$ cat src/rtl/prog_ctr_pkg.sv
// Shared types and defaults for the fetch-stage program counter sequencer.
package prog_ctr_pkg;

  typedef enum logic [1:0] {
    IDLE = 2'd0,
    RUN  = 2'd1,
    HALT = 2'd2
  } state_t;

  localparam int PC_W_DEF       = 10;
  localparam int CNT_W_DEF      = 16;
  localparam int PROG1_BASE_DEF = 0;
  localparam int PROG2_BASE_DEF = 256;
  localparam int PROG3_BASE_DEF = 512;

  // ProgSel encoding; 0 is not a real program and falls back to program 1.
  localparam logic [1:0] SEL_P1 = 2'd1;
  localparam logic [1:0] SEL_P2 = 2'd2;
  localparam logic [1:0] SEL_P3 = 2'd3;

endpackage

$ cat src/rtl/sat_counter.sv
// Saturating up-counter with synchronous clear; sticks at all-ones.
module sat_counter #(
  parameter int W = 16
) (
  input  logic         clk,
  input  logic         rst,
  input  logic         clr,
  input  logic         en,
  output logic [W-1:0] cnt
);

  always_ff @(posedge clk) begin
    if (rst)                    cnt <= '0;
    else if (clr)               cnt <= '0;
    else if (en && cnt != '1)   cnt <= cnt + W'(1);
  end

endmodule

$ cat src/rtl/prog_ctr_seq.sv
// Fetch-stage PC sequencer: launch/abort/halt control, stalls, base-relative
// branch redirect and a saturating RUN-cycle counter.
module prog_ctr_seq
  import prog_ctr_pkg::*;
#(
  parameter int PC_W       = PC_W_DEF,
  parameter int PROG1_BASE = PROG1_BASE_DEF,
  parameter int PROG2_BASE = PROG2_BASE_DEF,
  parameter int PROG3_BASE = PROG3_BASE_DEF,
  parameter int CNT_W      = CNT_W_DEF
) (
  input  logic             Clk,
  input  logic             Reset,
  input  logic             Start,
  input  logic [1:0]       ProgSel,
  input  logic             Stall,
  input  logic             BranchEn,
  input  logic             Taken,
  input  logic [7:0]       Target,
  input  logic             HaltReq,
  output logic [PC_W-1:0]  ProgCtr,
  output logic             FetchEn,
  output logic             Done,
  output logic [CNT_W-1:0] CycleCnt
);

  localparam logic [PC_W-1:0] BASE1 = PC_W'(PROG1_BASE);
  localparam logic [PC_W-1:0] BASE2 = PC_W'(PROG2_BASE);
  localparam logic [PC_W-1:0] BASE3 = PC_W'(PROG3_BASE);

  state_t          state, state_nxt;
  logic            start_q;
  logic [PC_W-1:0] base, base_nxt, pc_nxt, sel_base, tgt_ext;
  logic            cnt_clr, cnt_en;

  assign tgt_ext = PC_W'(Target);

  always_comb begin
    case (ProgSel)
      SEL_P2:  sel_base = BASE2;
      SEL_P3:  sel_base = BASE3;
      default: sel_base = BASE1;
    endcase
  end

  always_comb begin
    state_nxt = state;
    pc_nxt    = ProgCtr;
    base_nxt  = base;
    cnt_clr   = 1'b0;
    cnt_en    = 1'b0;
    case (state)
      IDLE: begin
        if (Start) begin
          pc_nxt  = '0;
          cnt_clr = 1'b1;
        end else if (start_q) begin
          // falling edge of Start launches the selected program
          base_nxt  = sel_base;
          pc_nxt    = sel_base;
          cnt_clr   = 1'b1;
          state_nxt = RUN;
        end
      end
      RUN: begin
        if (Start) begin
          state_nxt = IDLE;
        end else begin
          cnt_en = 1'b1;
          if (HaltReq) begin
            state_nxt = HALT;
          end else if (!Stall) begin
            if (BranchEn && Taken) pc_nxt = base + tgt_ext;
            else                   pc_nxt = ProgCtr + PC_W'(1);
          end
        end
      end
      HALT: begin
        if (Start) state_nxt = IDLE;
      end
      default: state_nxt = IDLE;
    endcase
  end

  // FetchEn/Done are decoded from the next state so they stay pure flops.
  always_ff @(posedge Clk) begin
    if (Reset) begin
      state   <= IDLE;
      start_q <= 1'b0;
      base    <= '0;
      ProgCtr <= '0;
      FetchEn <= 1'b0;
      Done    <= 1'b0;
    end else begin
      state   <= state_nxt;
      start_q <= Start;
      base    <= base_nxt;
      ProgCtr <= pc_nxt;
      FetchEn <= (state_nxt == RUN);
      Done    <= (state_nxt == HALT);
    end
  end

  sat_counter #(.W(CNT_W)) u_cycle_cnt (
    .clk (Clk),
    .rst (Reset),
    .clr (cnt_clr),
    .en  (cnt_en),
    .cnt (CycleCnt)
  );

endmodule

$ cat config.mk
export PLATFORM = ihp-sg13g2
export DESIGN_NAME = prog_ctr_seq
export DESIGN_NICKNAME = d
export VERILOG_FILES = /design/src/rtl/prog_ctr_pkg.sv /design/src/rtl/sat_counter.sv /design/src/rtl/prog_ctr_seq.sv
export SDC_FILE = /design/constraint.sdc
export NUM_CORES = 1
export LEC_CHECK = 0
export BUFFER_PORTS_ARGS = -buffer_cell sg13g2_buf_2
export CAP_MARGIN = 30
export CORE_UTILIZATION = 45
export DETAILED_ROUTE_END_ITERATION = 6
export PLACE_DENSITY = 0.77
export SYNTH_ARGS = -nofsm -noshare
export SYNTH_HDL_FRONTEND = slang
export SYNTH_SLANG_ARGS = --single-unit
$ cat constraint.sdc
create_clock -name Clk -period 1.3 [get_ports Clk]
set_input_delay 0.26 -clock Clk [delete_from_list [all_inputs] [get_ports Clk]]
set_output_delay 0.26 -clock Clk [all_outputs]
set_load 0.1 [all_outputs]
==> summary.md, run 1 <==
The setup path with the least slack is of type reg2reg. The combinational family with the most area after synthesis was simple AND/OR/NAND/NOR gates. Based on the critical path, the design can be clocked at up to 830 MHz. Setup repair after global routing left no endpoint under its margin.

In this run the worst hold path is classified as in2reg. For the worst hold-check slack, the log shows 190 ps. The run gives 6.39 mm as the routed wire length.

In the global route stage, overall resource usage came out at 6.51%. In this run, the combinational gates consume 6.4% of the power. Headroom to the max-slew limit came out at 88.2%. Setup slack on the worst reg-to-reg path comes out at 90 ps. In this run the critical register-to-register path is launched from Done$_SDFF_PP0_. The XOR/XNOR share of the synthesized area was 2.21%. The net count of the finished layout is 321. Global routing used 17.3% of the available Metal2 tracks.

Sorting the synthesized cells by area gives the leading types as sg13g2_dfrbpq_1, sg13g2_a21oi_1, sg13g2_nor2_1. The placed cell area is 3940 um^2, and the total instance count after detailed placement is 293. The clock arrives with 6.18 ps of skew. Relative to the synthesized area, the layout overhead comes to 25.6%. The fraction of the cycle the final worst path needs is 92.7%. In this run the horizontal extent of the chip is 120 um. After floorplanning, the core was divided into 22 placement rows. The H-tree generated during clock tree synthesis spans 3 levels. After synthesis, the share of cell area in mux cells is 1.11%.

Routability-driven placement finished with a final weighted congestion of 0.485. In this run the standard cell core region covers 7070 um^2. Starting utilization of the core area: 46.4%.

Summed over all layers, the global routing overflow is 0. Ranked by instance count, the synthesized netlist is headed by sg13g2_dfrbpq_1, sg13g2_nor2_1, sg13g2_a21oi_1. Max-fanout violation count: 0. The run finished with clean final reports. For the pin with the worst max-slew slack, the measured transition is 297 ps. The sequential cell fraction of total power was 66.2%.

The finished cells cover 4120 um^2. The later pin in the worst-skew pair is clocked with a latency of 220 ps. The tools report the number of tap instances as 0. The layer carrying the most global-route usage is Metal2. After synthesis the netlist holds a flip-flop and latch count of 31. No sink is reached through more buffers than the 2 on the longest clock path. The tools report the capturing instance or port of the critical path as u_cycle_cnt.cnt[14]$_SDFFE_PP0P_.

The synthesized netlist devotes 14.4% of its cell area to compound gates. The post-route netlist has 24.9% of its cells at a drive strength greater than 1. Overall power consumption after layout is estimated at 0.00198 W.

In the routed layout, each cell is associated on average with a via count of 5.49. The end of the worst register-to-register path was u_cycle_cnt.cnt[14]$_SDFFE_PP0P_. Pin count of the biggest net entering global routing: 9. CTS clock-pin slew for the worst setup and hold paths: 40 ps.

The worst register-to-register path has a depth of 5. The netlist uses 31 different library cells. The first global-routing pass estimated 10.6 mm of wire.

After detailed routing, the average wire length per cell comes to 20.7 um. Antenna diode count: 0. The tool flagged a number of max-cap violations equal to 0. Each instance of the synthesized netlist takes up on average 15.0 um^2. In this run the power density over the cells is 481 nW/um^2.

Final setup violation count: 0. In this run the static leakage power is 198 nW. The fraction of synthesized cell area taken by the top area cell type was 46.3%; the highest net fanout along the worst path was 7.

In the routed design, unresolved DRC markers number 0. The Metal4 track utilization from global routing is 0%. The run gives 1697 as the vias after detailed routing.

The count of cells resized by post-cts repair is 0, and the fraction of power consumed by the clock network is 27.4%. For this design the total switching power over the nets is 0.000329 W. The post-synthesis simple-gate area fraction was 31.8%; the required time reported for the critical path endpoint was 1370 ps. The number of hold buffers added after CTS was 0.

The net switching fraction of the power was 16.6%. The portion of the post-synthesis area used by sequential elements was 46.3%; the final cell count without fillers was 309. Measured along the y axis, the die boundary spans 120 um. The tree is rooted in a sg13g2_buf_4.

The tools report the number of pins exceeding their max-slew limit in the final report as 0. 45 I/O pins were placed. In this run the remaining antenna-violating nets after routing total 0. The run gives 5.03 mm as the total half-perimeter wirelength after legalization and detailed placement. The final setup TNS was 0 ps. By instance count, the leading cell after synthesis is sg13g2_dfrbpq_1. The most used flip-flop cell after synthesis is sg13g2_dfrbpq_1. STA puts the critical path data arrival time at 1280 ps.

The pre-antenna-repair detailed-routing pass consisted of 4 iterations. For the number of warnings reported in the yosys synthesis log, the log shows 1. The tools report the category of the worst setup path capture point as a flop.

The sort of element at the start of the critical path is a flop. IR analysis of the VDD net gives a maximum drop of 4540 uV. Count of endpoints failing hold in the final timing report: 0.

The logs give 9.66% for the Metal3 routing resource usage after global routing and 14500 um^2 for the full die area. The total setup buffers inserted after CTS was 0; the count of mapped cells out of synthesis was 218. Internal power comes to 0.00165 W. Counting the buffers created by CTS gives 9. For the total clock sinks, the log shows 31.

The detailed router finished its first iteration with 99 violations. The first element of the critical path was Done$_SDFF_PP0_. The tools report the number of global-route vias before repair as 1776. The shortest clock period the worst path allows after layout is 1210 ps.

Input and output buffers added on the ports amount to 44. TritonCTS built the clock tree. In this run the cell area of the synthesized design comes to 3280 um^2. The largest total area in the synthesized netlist belongs to sg13g2_dfrbpq_1. Number of antenna violations at the first check in global routing: 0.
==> worst max-delay path: stages (launching register included) <==
cell             delay [ps]
sg13g2_dfrbpq_2         210
sg13g2_nand2b_2         180
sg13g2_nor4_2           210
sg13g2_and4_2           260
sg13g2_nand2_1           70
sg13g2_a221oi_1         120
==> power by group through the flow <==
stage               registers, W  logic (W)  clock network (W)
floorplan                0.00135  0.0000619                  0
global route             0.00131   0.000142           0.000606
finish                   0.00131   0.000127           0.000543
CTS                      0.00131   0.000126           0.000564
global placement         0.00132   0.000124                  0
detailed placement       0.00132   0.000125                  0
==> placed cells by master (no fill, tap or decap), types with 11 or more instances in the layout <==
master	Yosys	routed
sg13g2_inv_1	10	11
sg13g2_nor3_1	13	13
sg13g2_buf_1	9	15
sg13g2_buf_2	1	46
sg13g2_nor2_1	24	24
sg13g2_dfrbpq_2	0	19
sg13g2_tiehi	1	31
sg13g2_nand3_1	12	12
sg13g2_a21oi_1	22	22
sg13g2_o21ai_1	16	16
sg13g2_nand2_1	13	13
sg13g2_dfrbpq_1	31	12
==> kinds of logic (layout without fill, tap and decap cells) <==
family | count (synthesis) | after routing
compound gates | 48 | 48
buf+inv | 20 | 81
simple gates | 111 | 111
other cells | 1 | 31
flops | 31 | 31
mux | 2 | 2
xor+xnor | 5 | 5
==> per-stage QoR <==
| step | setup slack, ps | utilization [%] |
|---|---|---|
| finish | 94.7 | 58.3 |
| global route | 29.5 | 58.3 |
| CTS | 104 | 58.3 |
| detailed placement | 118 | 55.8 |
| global placement | 156 | 55.8 |
| floorplan | 4.57 | - |
==> cell type report <==
| type | instances | area [um^2] |
|---|---|---|
| clock buffers | 15 | 174 |
| clock inverters | 1 | 5.44 |
| fillers | 418 | 2950 |
| inverters | 10 | 54.4 |
| multi-input cells | 166 | 1620 |
| flip-flops and latches | 31 | 1550 |
| tie cells | 31 | 225 |
| repair buffers | 55 | 483 |
==> state kept, by name (all words and copies together) (netlist names) <==
signal           count
Done                 1
ProgCtr             10
base                 2
start_q              1
state                1
u_cycle_cnt.cnt     16
==> how the worst min path moves through the flow <==
stage                                startpoint                          endpoint  cells past startpoint
2_1_floorplan              base[8]$_SDFFE_PP0P_              base[8]$_SDFFE_PP0P_                      2
3_3_place_gp               base[8]$_SDFFE_PP0P_              base[8]$_SDFFE_PP0P_                      2
3_5_place_dp   u_cycle_cnt.cnt[15]$_SDFFE_PP0P_  u_cycle_cnt.cnt[15]$_SDFFE_PP0P_                      2
4_1_cts                                   Reset           ProgCtr[0]$_SDFFE_PP0P_                      2
5_1_grt                                   Reset           ProgCtr[0]$_SDFFE_PP0P_                      2
6_report                                  Reset           ProgCtr[0]$_SDFFE_PP0P_                      2
==> layer usage <==
layer   vias up  routed length (um)  part of all wire, %
Metal5        -                   0                    0
Metal4        0                 142                  2.2
Metal3       31                2790                   44
Metal2      720                3460                   54
Metal1      946                   -                    -
(Power assumes the default switching activity.)
==> inputs of run 2 (changes only) <==
--- a/config.mk
+++ b/config.mk
@@ -9,7 +9,8 @@
 export CAP_MARGIN = 30
 export CORE_UTILIZATION = 45
 export DETAILED_ROUTE_END_ITERATION = 6
-export PLACE_DENSITY = 0.77
+export PLACE_DENSITY = 0.69
 export SYNTH_ARGS = -nofsm -noshare
 export SYNTH_HDL_FRONTEND = slang
 export SYNTH_SLANG_ARGS = --single-unit
+export TNS_END_PERCENT = 30
==> summary.md, run 2 (synthesis gave the netlist of run 1 again) <==
The tools report the first element of the critical path as Done$_SDFF_PP0_. The tree is rooted in a sg13g2_buf_4. The maximum root-to-sink buffer count was 2 (unchanged). The depth of the worst register-to-register path was 5 (unchanged); the core region area was 7070 um^2 (unchanged). In the layout the commonest cells are sg13g2_buf_2, sg13g2_tiehi, sg13g2_nor2_1.

The worst register-to-register path begins at Done$_SDFF_PP0_. The minimum setup slack among reg-to-reg paths was 130 ps (+30 ps). The logs give 14500 um^2 (unchanged) for the full die area and 88.2% (about the same) for the relative max-transition margin. The logs give 0 (unchanged) for the number of remaining DRC errors and 58.3% (about the same) for the final core area utilization. The number of pins exceeding their max-slew limit in the final report came out at 0 (unchanged).

In this run the most critical hold path is launched from ProgSel[1]. The critical path ends at u_cycle_cnt.cnt[14]$_SDFFE_PP0P_. The width of the die is 120 um (unchanged). For the required time reported for the critical path endpoint, the log shows 1380 ps (about the same). STA classifies the critical path startpoint as a flop.

The run gives 98 um (-31%) as the Metal4 layer wire length in the routed design. The tools report the iteration count of the initial detailed-routing pass as 4 (unchanged). The peak supply drop is 2620 uV (-42%), and the worst endpoint data arrival time is 1250 ps (-30 ps). The fraction of the cycle the final worst path needs is 90.3% (-2.4 points).

TritonCTS built the clock tree. More flip-flops sit in one register than any other, and that register is u_cycle_cnt.cnt. For the vias after detailed routing, the log shows 1751 (+3.2%). Leaving out fill and tap cells, the most frequent cell in the layout is sg13g2_buf_2. The logs give 3.01 mm (+8.1%) for the total Metal3 wirelength after detailed routing and 0 (unchanged) for the max-fanout violation count.

For the number of global-route vias before repair, the log shows 1772 (-0.23%). The logs give 45 (unchanged) for the number of placed I/O pins and 7.96 ps (+1.78 ps) for the worst clock skew on the final layout. The layout cell share with drive strength beyond 1 came out at 22.8% (-2.1 points). The critical path in this run is classified as reg2reg. The shortest clock period the worst path allows after layout is 1170 ps (-30.8 ps).

The run gives 0 (unchanged) as the number of antenna violations at the first check in global routing. The logs give 3 (unchanged) for the count of H-tree levels built during CTS and 0 (unchanged) for the remaining number of nets flagged by the antenna check after routing. For the global route total overflow, the log shows 0 (unchanged). CTS clock-pin slew for the worst setup and hold paths: 40 ps (about the same). The number of buffer cells added on primary ports works out to 44 (unchanged).

The count of max-cap constraint violations was 0 (unchanged). The slew at the pin closest to its max-slew limit is 295 ps (-1.82 ps). STA classifies the critical path endpoint as a flop. The leakage dissipation was 196 nW (-0.92%); the number of hold buffers added after CTS was 0 (unchanged). The tools report the total half-perimeter wirelength after legalization and detailed placement as 4.96 mm (-1.4%). The global placer's final weighted congestion was 0.474 (-2.2%).

The routed via count divided by cell count came out at 5.63 (+2.5%). The number of rows in the core area is 22 (unchanged), and the post-route Metal2 wirelength is 3.33 mm (-3.8%). The flow ran to the end, and the final reports show no timing, DRC or antenna violations. The TritonCTS buffer count was 9 (unchanged). Routed wire length: 6.44 mm (+0.85%). The maximum clock frequency was 851 MHz (+2.6%). Setup repair after global routing left no endpoint under its margin. The classification of the worst-slack hold path was in2reg.

The insertion delay of the later-clocked pin in the worst-skew pair came out at 220 ps (about the same). The number of tap instances came out at 0 (unchanged). The total setup buffers inserted after CTS was 0 (unchanged). The power per unit of standard cell area works out to 482 nW/um^2 (+0.32%). The vertical die dimension is 120 um (unchanged), and the final setup violation count is 0 (unchanged). The largest registers in the layout are u_cycle_cnt.cnt: 16 flops, ProgCtr: 10 flops, base: 2 flops. The flip-flop count of the largest register after layout works out to 16 (unchanged). The first-iteration detailed-routing DRC count is 42 (-58%), and the highest net fanout along the worst path is 7 (unchanged).

The logs give 31 (unchanged) for the total clock sinks and 10.3 mm (-2.0%) for the global-route wire length before repair. The tools report the total track usage as 6.41% (-0.093 points). In this run the critical register-to-register path is captured at u_cycle_cnt.cnt[14]$_SDFFE_PP0P_. The tools report the starting utilization of the core area as 46.4% (unchanged).

The logs give 0 (unchanged) for the count of endpoints failing hold in the final timing report and 323 (+0.62%) for the final layout net count. The run gives 0 (unchanged) as the count of cells resized by post-cts repair. The tools report the antenna diode count as 0 (unchanged). The pin count of the biggest net entering global routing is 9 (unchanged). The final setup TNS was 0 ps (unchanged).

The wire length per cell works out to 20.7 um (+0.20%). The layout-stage area growth over the synthesis result works out to 25.7% (about the same).
run 2: changes by cell type in the layout (fill, tap and decap cells not counted), sizes merged:
| cell | change |
|---|---|
| buf | +2 |
run 2: area by class of cell:
cell class	count	area [um^2]
Sequential cell	31	1540
Inverter	10	54.4
Timing Repair Buffer	57	495
Clock buffer	15	174
Multi-Input combinational cell	166	1620
Fill cell	413	2940
Clock inverter	1	5.44
Tie cell	31	225
run 2: worst min-delay path by stage:
stage / end / cells past startpoint / slack, ps
global route: base[9]$_SDFFE_PP0P_ / 3 / 210
CTS: base[9]$_SDFFE_PP0P_ / 3 / 220
floorplan: base[8]$_SDFFE_PP0P_ / 2 / 270
detailed placement: u_cycle_cnt.cnt[15]$_SDFFE_PP0P_ / 2 / 300
finish: base[9]$_SDFFE_PP0P_ / 3 / 230
global placement: base[8]$_SDFFE_PP0P_ / 2 / 290
run 2: stage by stage:
step           total power (W)  worst slack (ps)  cells  cell area (um^2)  hold slack (ps)
3_5_place_dp           0.00145               100    295              3940              297
4_1_cts                0.00200               118    311              4120              223
5_1_grt                0.00207              46.3    311              4120              212
3_3_place_gp           0.00145               134    295              3940              294
6_report               0.00199               125    311              4120              226
2_1_floorplan          0.00141             -58.9    248              3520              274
run 2: metal layers:
layer	global-route usage (%)	share of wire [%]
Metal5	0	0.062
Metal4	0	1.5
Metal3	10.8	47
Metal2	15.3	52
run 2: worst max-delay path, cell delays in order (launching register included):
cell and delay [ps]:
sg13g2_dfrbpq_2 210, sg13g2_nand2b_2 130, sg13g2_nor4_2 240, sg13g2_and4_2 270, sg13g2_nand2_1 70, sg13g2_a221oi_1 120
run 2: power by group:
part / internal (W) / switching (W) / total, W
registers: 0.00130 / 0.00000584 / 0.00131
clock network: 0.000307 / 0.000244 / 0.000551
logic: 0.0000410 / 0.0000886 / 0.000130
total: 0.00165 / 0.000338 / 0.00199
==> inputs of run 3 (changes only) <==
--- a/config.mk
+++ b/config.mk
@@ -9,7 +9,7 @@
 export CAP_MARGIN = 30
 export CORE_UTILIZATION = 45
 export DETAILED_ROUTE_END_ITERATION = 6
-export PLACE_DENSITY = 0.69
+export PLACE_DENSITY_LB_ADDON = 0.25
 export SYNTH_ARGS = -nofsm -noshare
 export SYNTH_HDL_FRONTEND = slang
 export SYNTH_SLANG_ARGS = --single-unit
==> summary.md, run 3 (synthesis gave the netlist of run 1 again) <==
The flow ran to the end, and the final reports show no timing, DRC or antenna violations. The CTS clock-pin slew for the worst setup and hold paths works out to 40 ps (about the same). The shortest clock period the worst path allows after layout was 1200 ps (+27.2 ps).

First-iteration detailed-routing DRC count: 87 (+110%). Setup repair after global routing left no endpoint under its margin. For the count of max-cap constraint violations, the log shows 0 (unchanged). The count of endpoints failing hold in the final timing report came out at 0 (unchanged). The cell area after layout was 4120 um^2 (about the same); the antenna diode count was 0 (unchanged). Grouping stages by cell kind, the critical path spends the most delay in simple AND/OR/NAND/NOR gates.

Power per unit of standard cell area: 482 nW/um^2 (about the same). Final setup TNS: 0 ps (unchanged). For the maximum clock frequency, the log shows 832 MHz (-2.3%). The total half-perimeter wirelength after legalization and detailed placement came out at 5.16 mm (+4.1%).

The run gives 0 (unchanged) as the number of remaining DRC errors. The worst register-to-register path begins at Done$_SDFF_PP0_. The tools report the final core area utilization as 58.3% (about the same). The worst hold path begins at Reset. The run gives 0.474 (-0.11%) as the global placer's final weighted congestion.

The total clock sinks was 31 (unchanged); the number of global-route vias before repair was 1753 (-1.1%). The run gives 6.72 mm (+4.3%) as the routed wire length. The iteration count of the initial detailed-routing pass is 4 (unchanged), and the required time reported for the critical path endpoint is 1370 ps (about the same). The flip-flop count of the largest register after layout came out at 16 (unchanged). Leaving out fill and tap cells, the most frequent cells in the layout are sg13g2_buf_2, sg13g2_tiehi, sg13g2_nor2_1. The pin count of the biggest net entering global routing is 9 (unchanged), and the number of placed I/O pins is 45 (unchanged).

The run gives 0 (unchanged) as the number of tap instances. The final-layout fill cell count was 422 (+2.2%). The routed via count divided by cell count came out at 5.72 (+1.6%).

The global route total overflow was 0 (unchanged); the global-route wire length before repair was 10.8 mm (+4.1%). Remaining number of nets flagged by the antenna check after routing: 0 (unchanged). Register with the most flip-flops: u_cycle_cnt.cnt. The highest net fanout along the worst path is 7 (unchanged), and the largest incremental delay on the critical path is 230 ps (-40 ps). The layout cell share with drive strength beyond 1 was 22.9% (+0.074 points); the vertical die dimension was 120 um (unchanged). In this run the clock root is driven by a sg13g2_buf_4. The peak supply drop was 5720 uV (+120%). The slowest stage of the critical path belongs to the cell sg13g2_nor2_1. The tools report the multi-input gate area in the final layout as 1630 um^2 (+0.45%).

The layout-stage area growth over the synthesis result works out to 25.7% (about the same). The number of rows in the core area was 22 (unchanged); the max-fanout violation count was 0 (unchanged). The run gives 196 nW (about the same) as the leakage dissipation. In the final layout, the registers with the most flip-flops are u_cycle_cnt.cnt: 16 flops, ProgCtr: 10 flops, base: 2 flops. TritonCTS built the clock tree.

The path with the worst hold slack has its endpoint at ProgCtr[8]$_SDFFE_PP0P_. The run gives 100 ps (-30 ps) as the minimum setup slack among reg-to-reg paths. The slew at the pin closest to its max-slew limit is 236 ps (-59.1 ps). The core region area came out at 7070 um^2 (unchanged).

The sort of element at the start of the critical path was a flop. The run gives 1540 um^2 (unchanged) as the register cell area after layout. Maximum root-to-sink buffer count: 2 (unchanged).

The relative max-transition margin was 90.6% (+2.4 points). The path class of the tightest hold or removal check is in2reg. The tools report the starting utilization of the core area as 46.4% (unchanged).

Most common cell after layout, fill and taps aside: sg13g2_buf_2. The width of the die came out at 120 um (unchanged). The count of cells along the worst hold path came out at 2 (-1).

For the final layout net count, the log shows 322 (-0.31%). The count of H-tree levels built during CTS is 3 (unchanged), and the depth of the worst register-to-register path is 4 (-1). The number of buffer and inverter instances along the worst setup path is 0 (unchanged). For the number of antenna violations at the first check in global routing, the log shows 0 (unchanged). Number of buffer cells added on primary ports: 44 (unchanged).

The worst setup path is captured at a flop. The total track usage was 6.73% (+0.32 points); the final setup violation count was 0 (unchanged). Worst clock skew on the final layout: 9.23 ps (+1.27 ps). The TritonCTS buffer count was 9 (unchanged); the insertion delay of the later-clocked pin in the worst-skew pair was 220 ps (about the same). The logs give 14500 um^2 (unchanged) for the full die area and 1270 ps (+20 ps) for the worst endpoint data arrival time. The signal on the critical path passes through nand2b_2 -> nor2_1 -> nand4_1 -> a221oi_1. The logs give 0 (unchanged) for the number of pins exceeding their max-slew limit in the final report and 203 ps (-22.7 ps) for the worst hold-check slack.

For the vias after detailed routing, the log shows 1773 (+1.3%). The wire length per cell is 21.7 um (+4.7%), and the fraction of the cycle the final worst path needs is 92.4% (+2.1 points). Kind of critical path: reg2reg.

End of the worst register-to-register path: u_cycle_cnt.cnt[3]$_SDFFE_PP0P_. The placed cell area was 3930 um^2 (-0.23%).
-- run 3: changes by cell type in the layout (fill, tap and decap cells not counted), sizes merged --
cell	previous run	this run
buf	72	71
-- run 3: worst max-delay path by stage --
stage / start / to / slack (ps) / cells past startpoint
after floorplan: ProgCtr[0]$_SDFFE_PP0P_ / ProgCtr[9]$_SDFFE_PP0P_ / -60 / 6
after global placement: Done$_SDFF_PP0_ / u_cycle_cnt.cnt[14]$_SDFFE_PP0P_ / 130 / 5
after detailed placement: Start / ProgCtr[9]$_SDFFE_PP0P_ / 90 / 6
after CTS: Done$_SDFF_PP0_ / u_cycle_cnt.cnt[9]$_SDFFE_PP0P_ / 70 / 5
after global routing: Done$_SDFF_PP0_ / u_cycle_cnt.cnt[3]$_SDFFE_PP0P_ / 1 / 4
final: Done$_SDFF_PP0_ / u_cycle_cnt.cnt[3]$_SDFFE_PP0P_ / 100 / 4
-- run 3: power by group --
group	total [W]	internal (W)	switching, W
sequential	0.00131	0.00130	0.00000638
combinational	0.000127	0.0000396	0.0000872
clock	0.000552	0.000307	0.000245
total	0.00199	0.00165	0.000339
-- run 3: layer usage --
layer / routed length [um] / GRT usage [%] / up-vias
Metal5: 0 / 0 / -
Metal4: 179 / 0 / 0
Metal3: 2790 / 9.50 / 41
Metal2: 3760 / 18.5 / 786
Metal1: - / - / 946
-- run 3: timing repair --
item                                    CTS  global route
gates resized for setup                   0             1
endpoints found under the hold margin     0             0
setup buffers                             0             0
hold buffers                              0             0
endpoints found under the setup margin    0             2
-- run 3: area by class of cell --
cell class	instances	area share, %
clock inverters	1	0.132
flip-flops and latches	31	37.5
repair buffers	56	11.8
clock buffers	15	4.23
multi-input cells	166	39.6
tie cells	31	5.46
inverters	10	1.32
-- run 3: stage by stage --
stage | std cells | power [W] | setup WS [ps]
finish | 310 | 0.00199 | 98.3
floorplan | 248 | 0.00141 | -58.9
detailed placement | 294 | 0.00145 | 87.3
CTS | 310 | 0.00200 | 71.6
global route | 310 | 0.00206 | 1.09
global placement | 294 | 0.00145 | 128
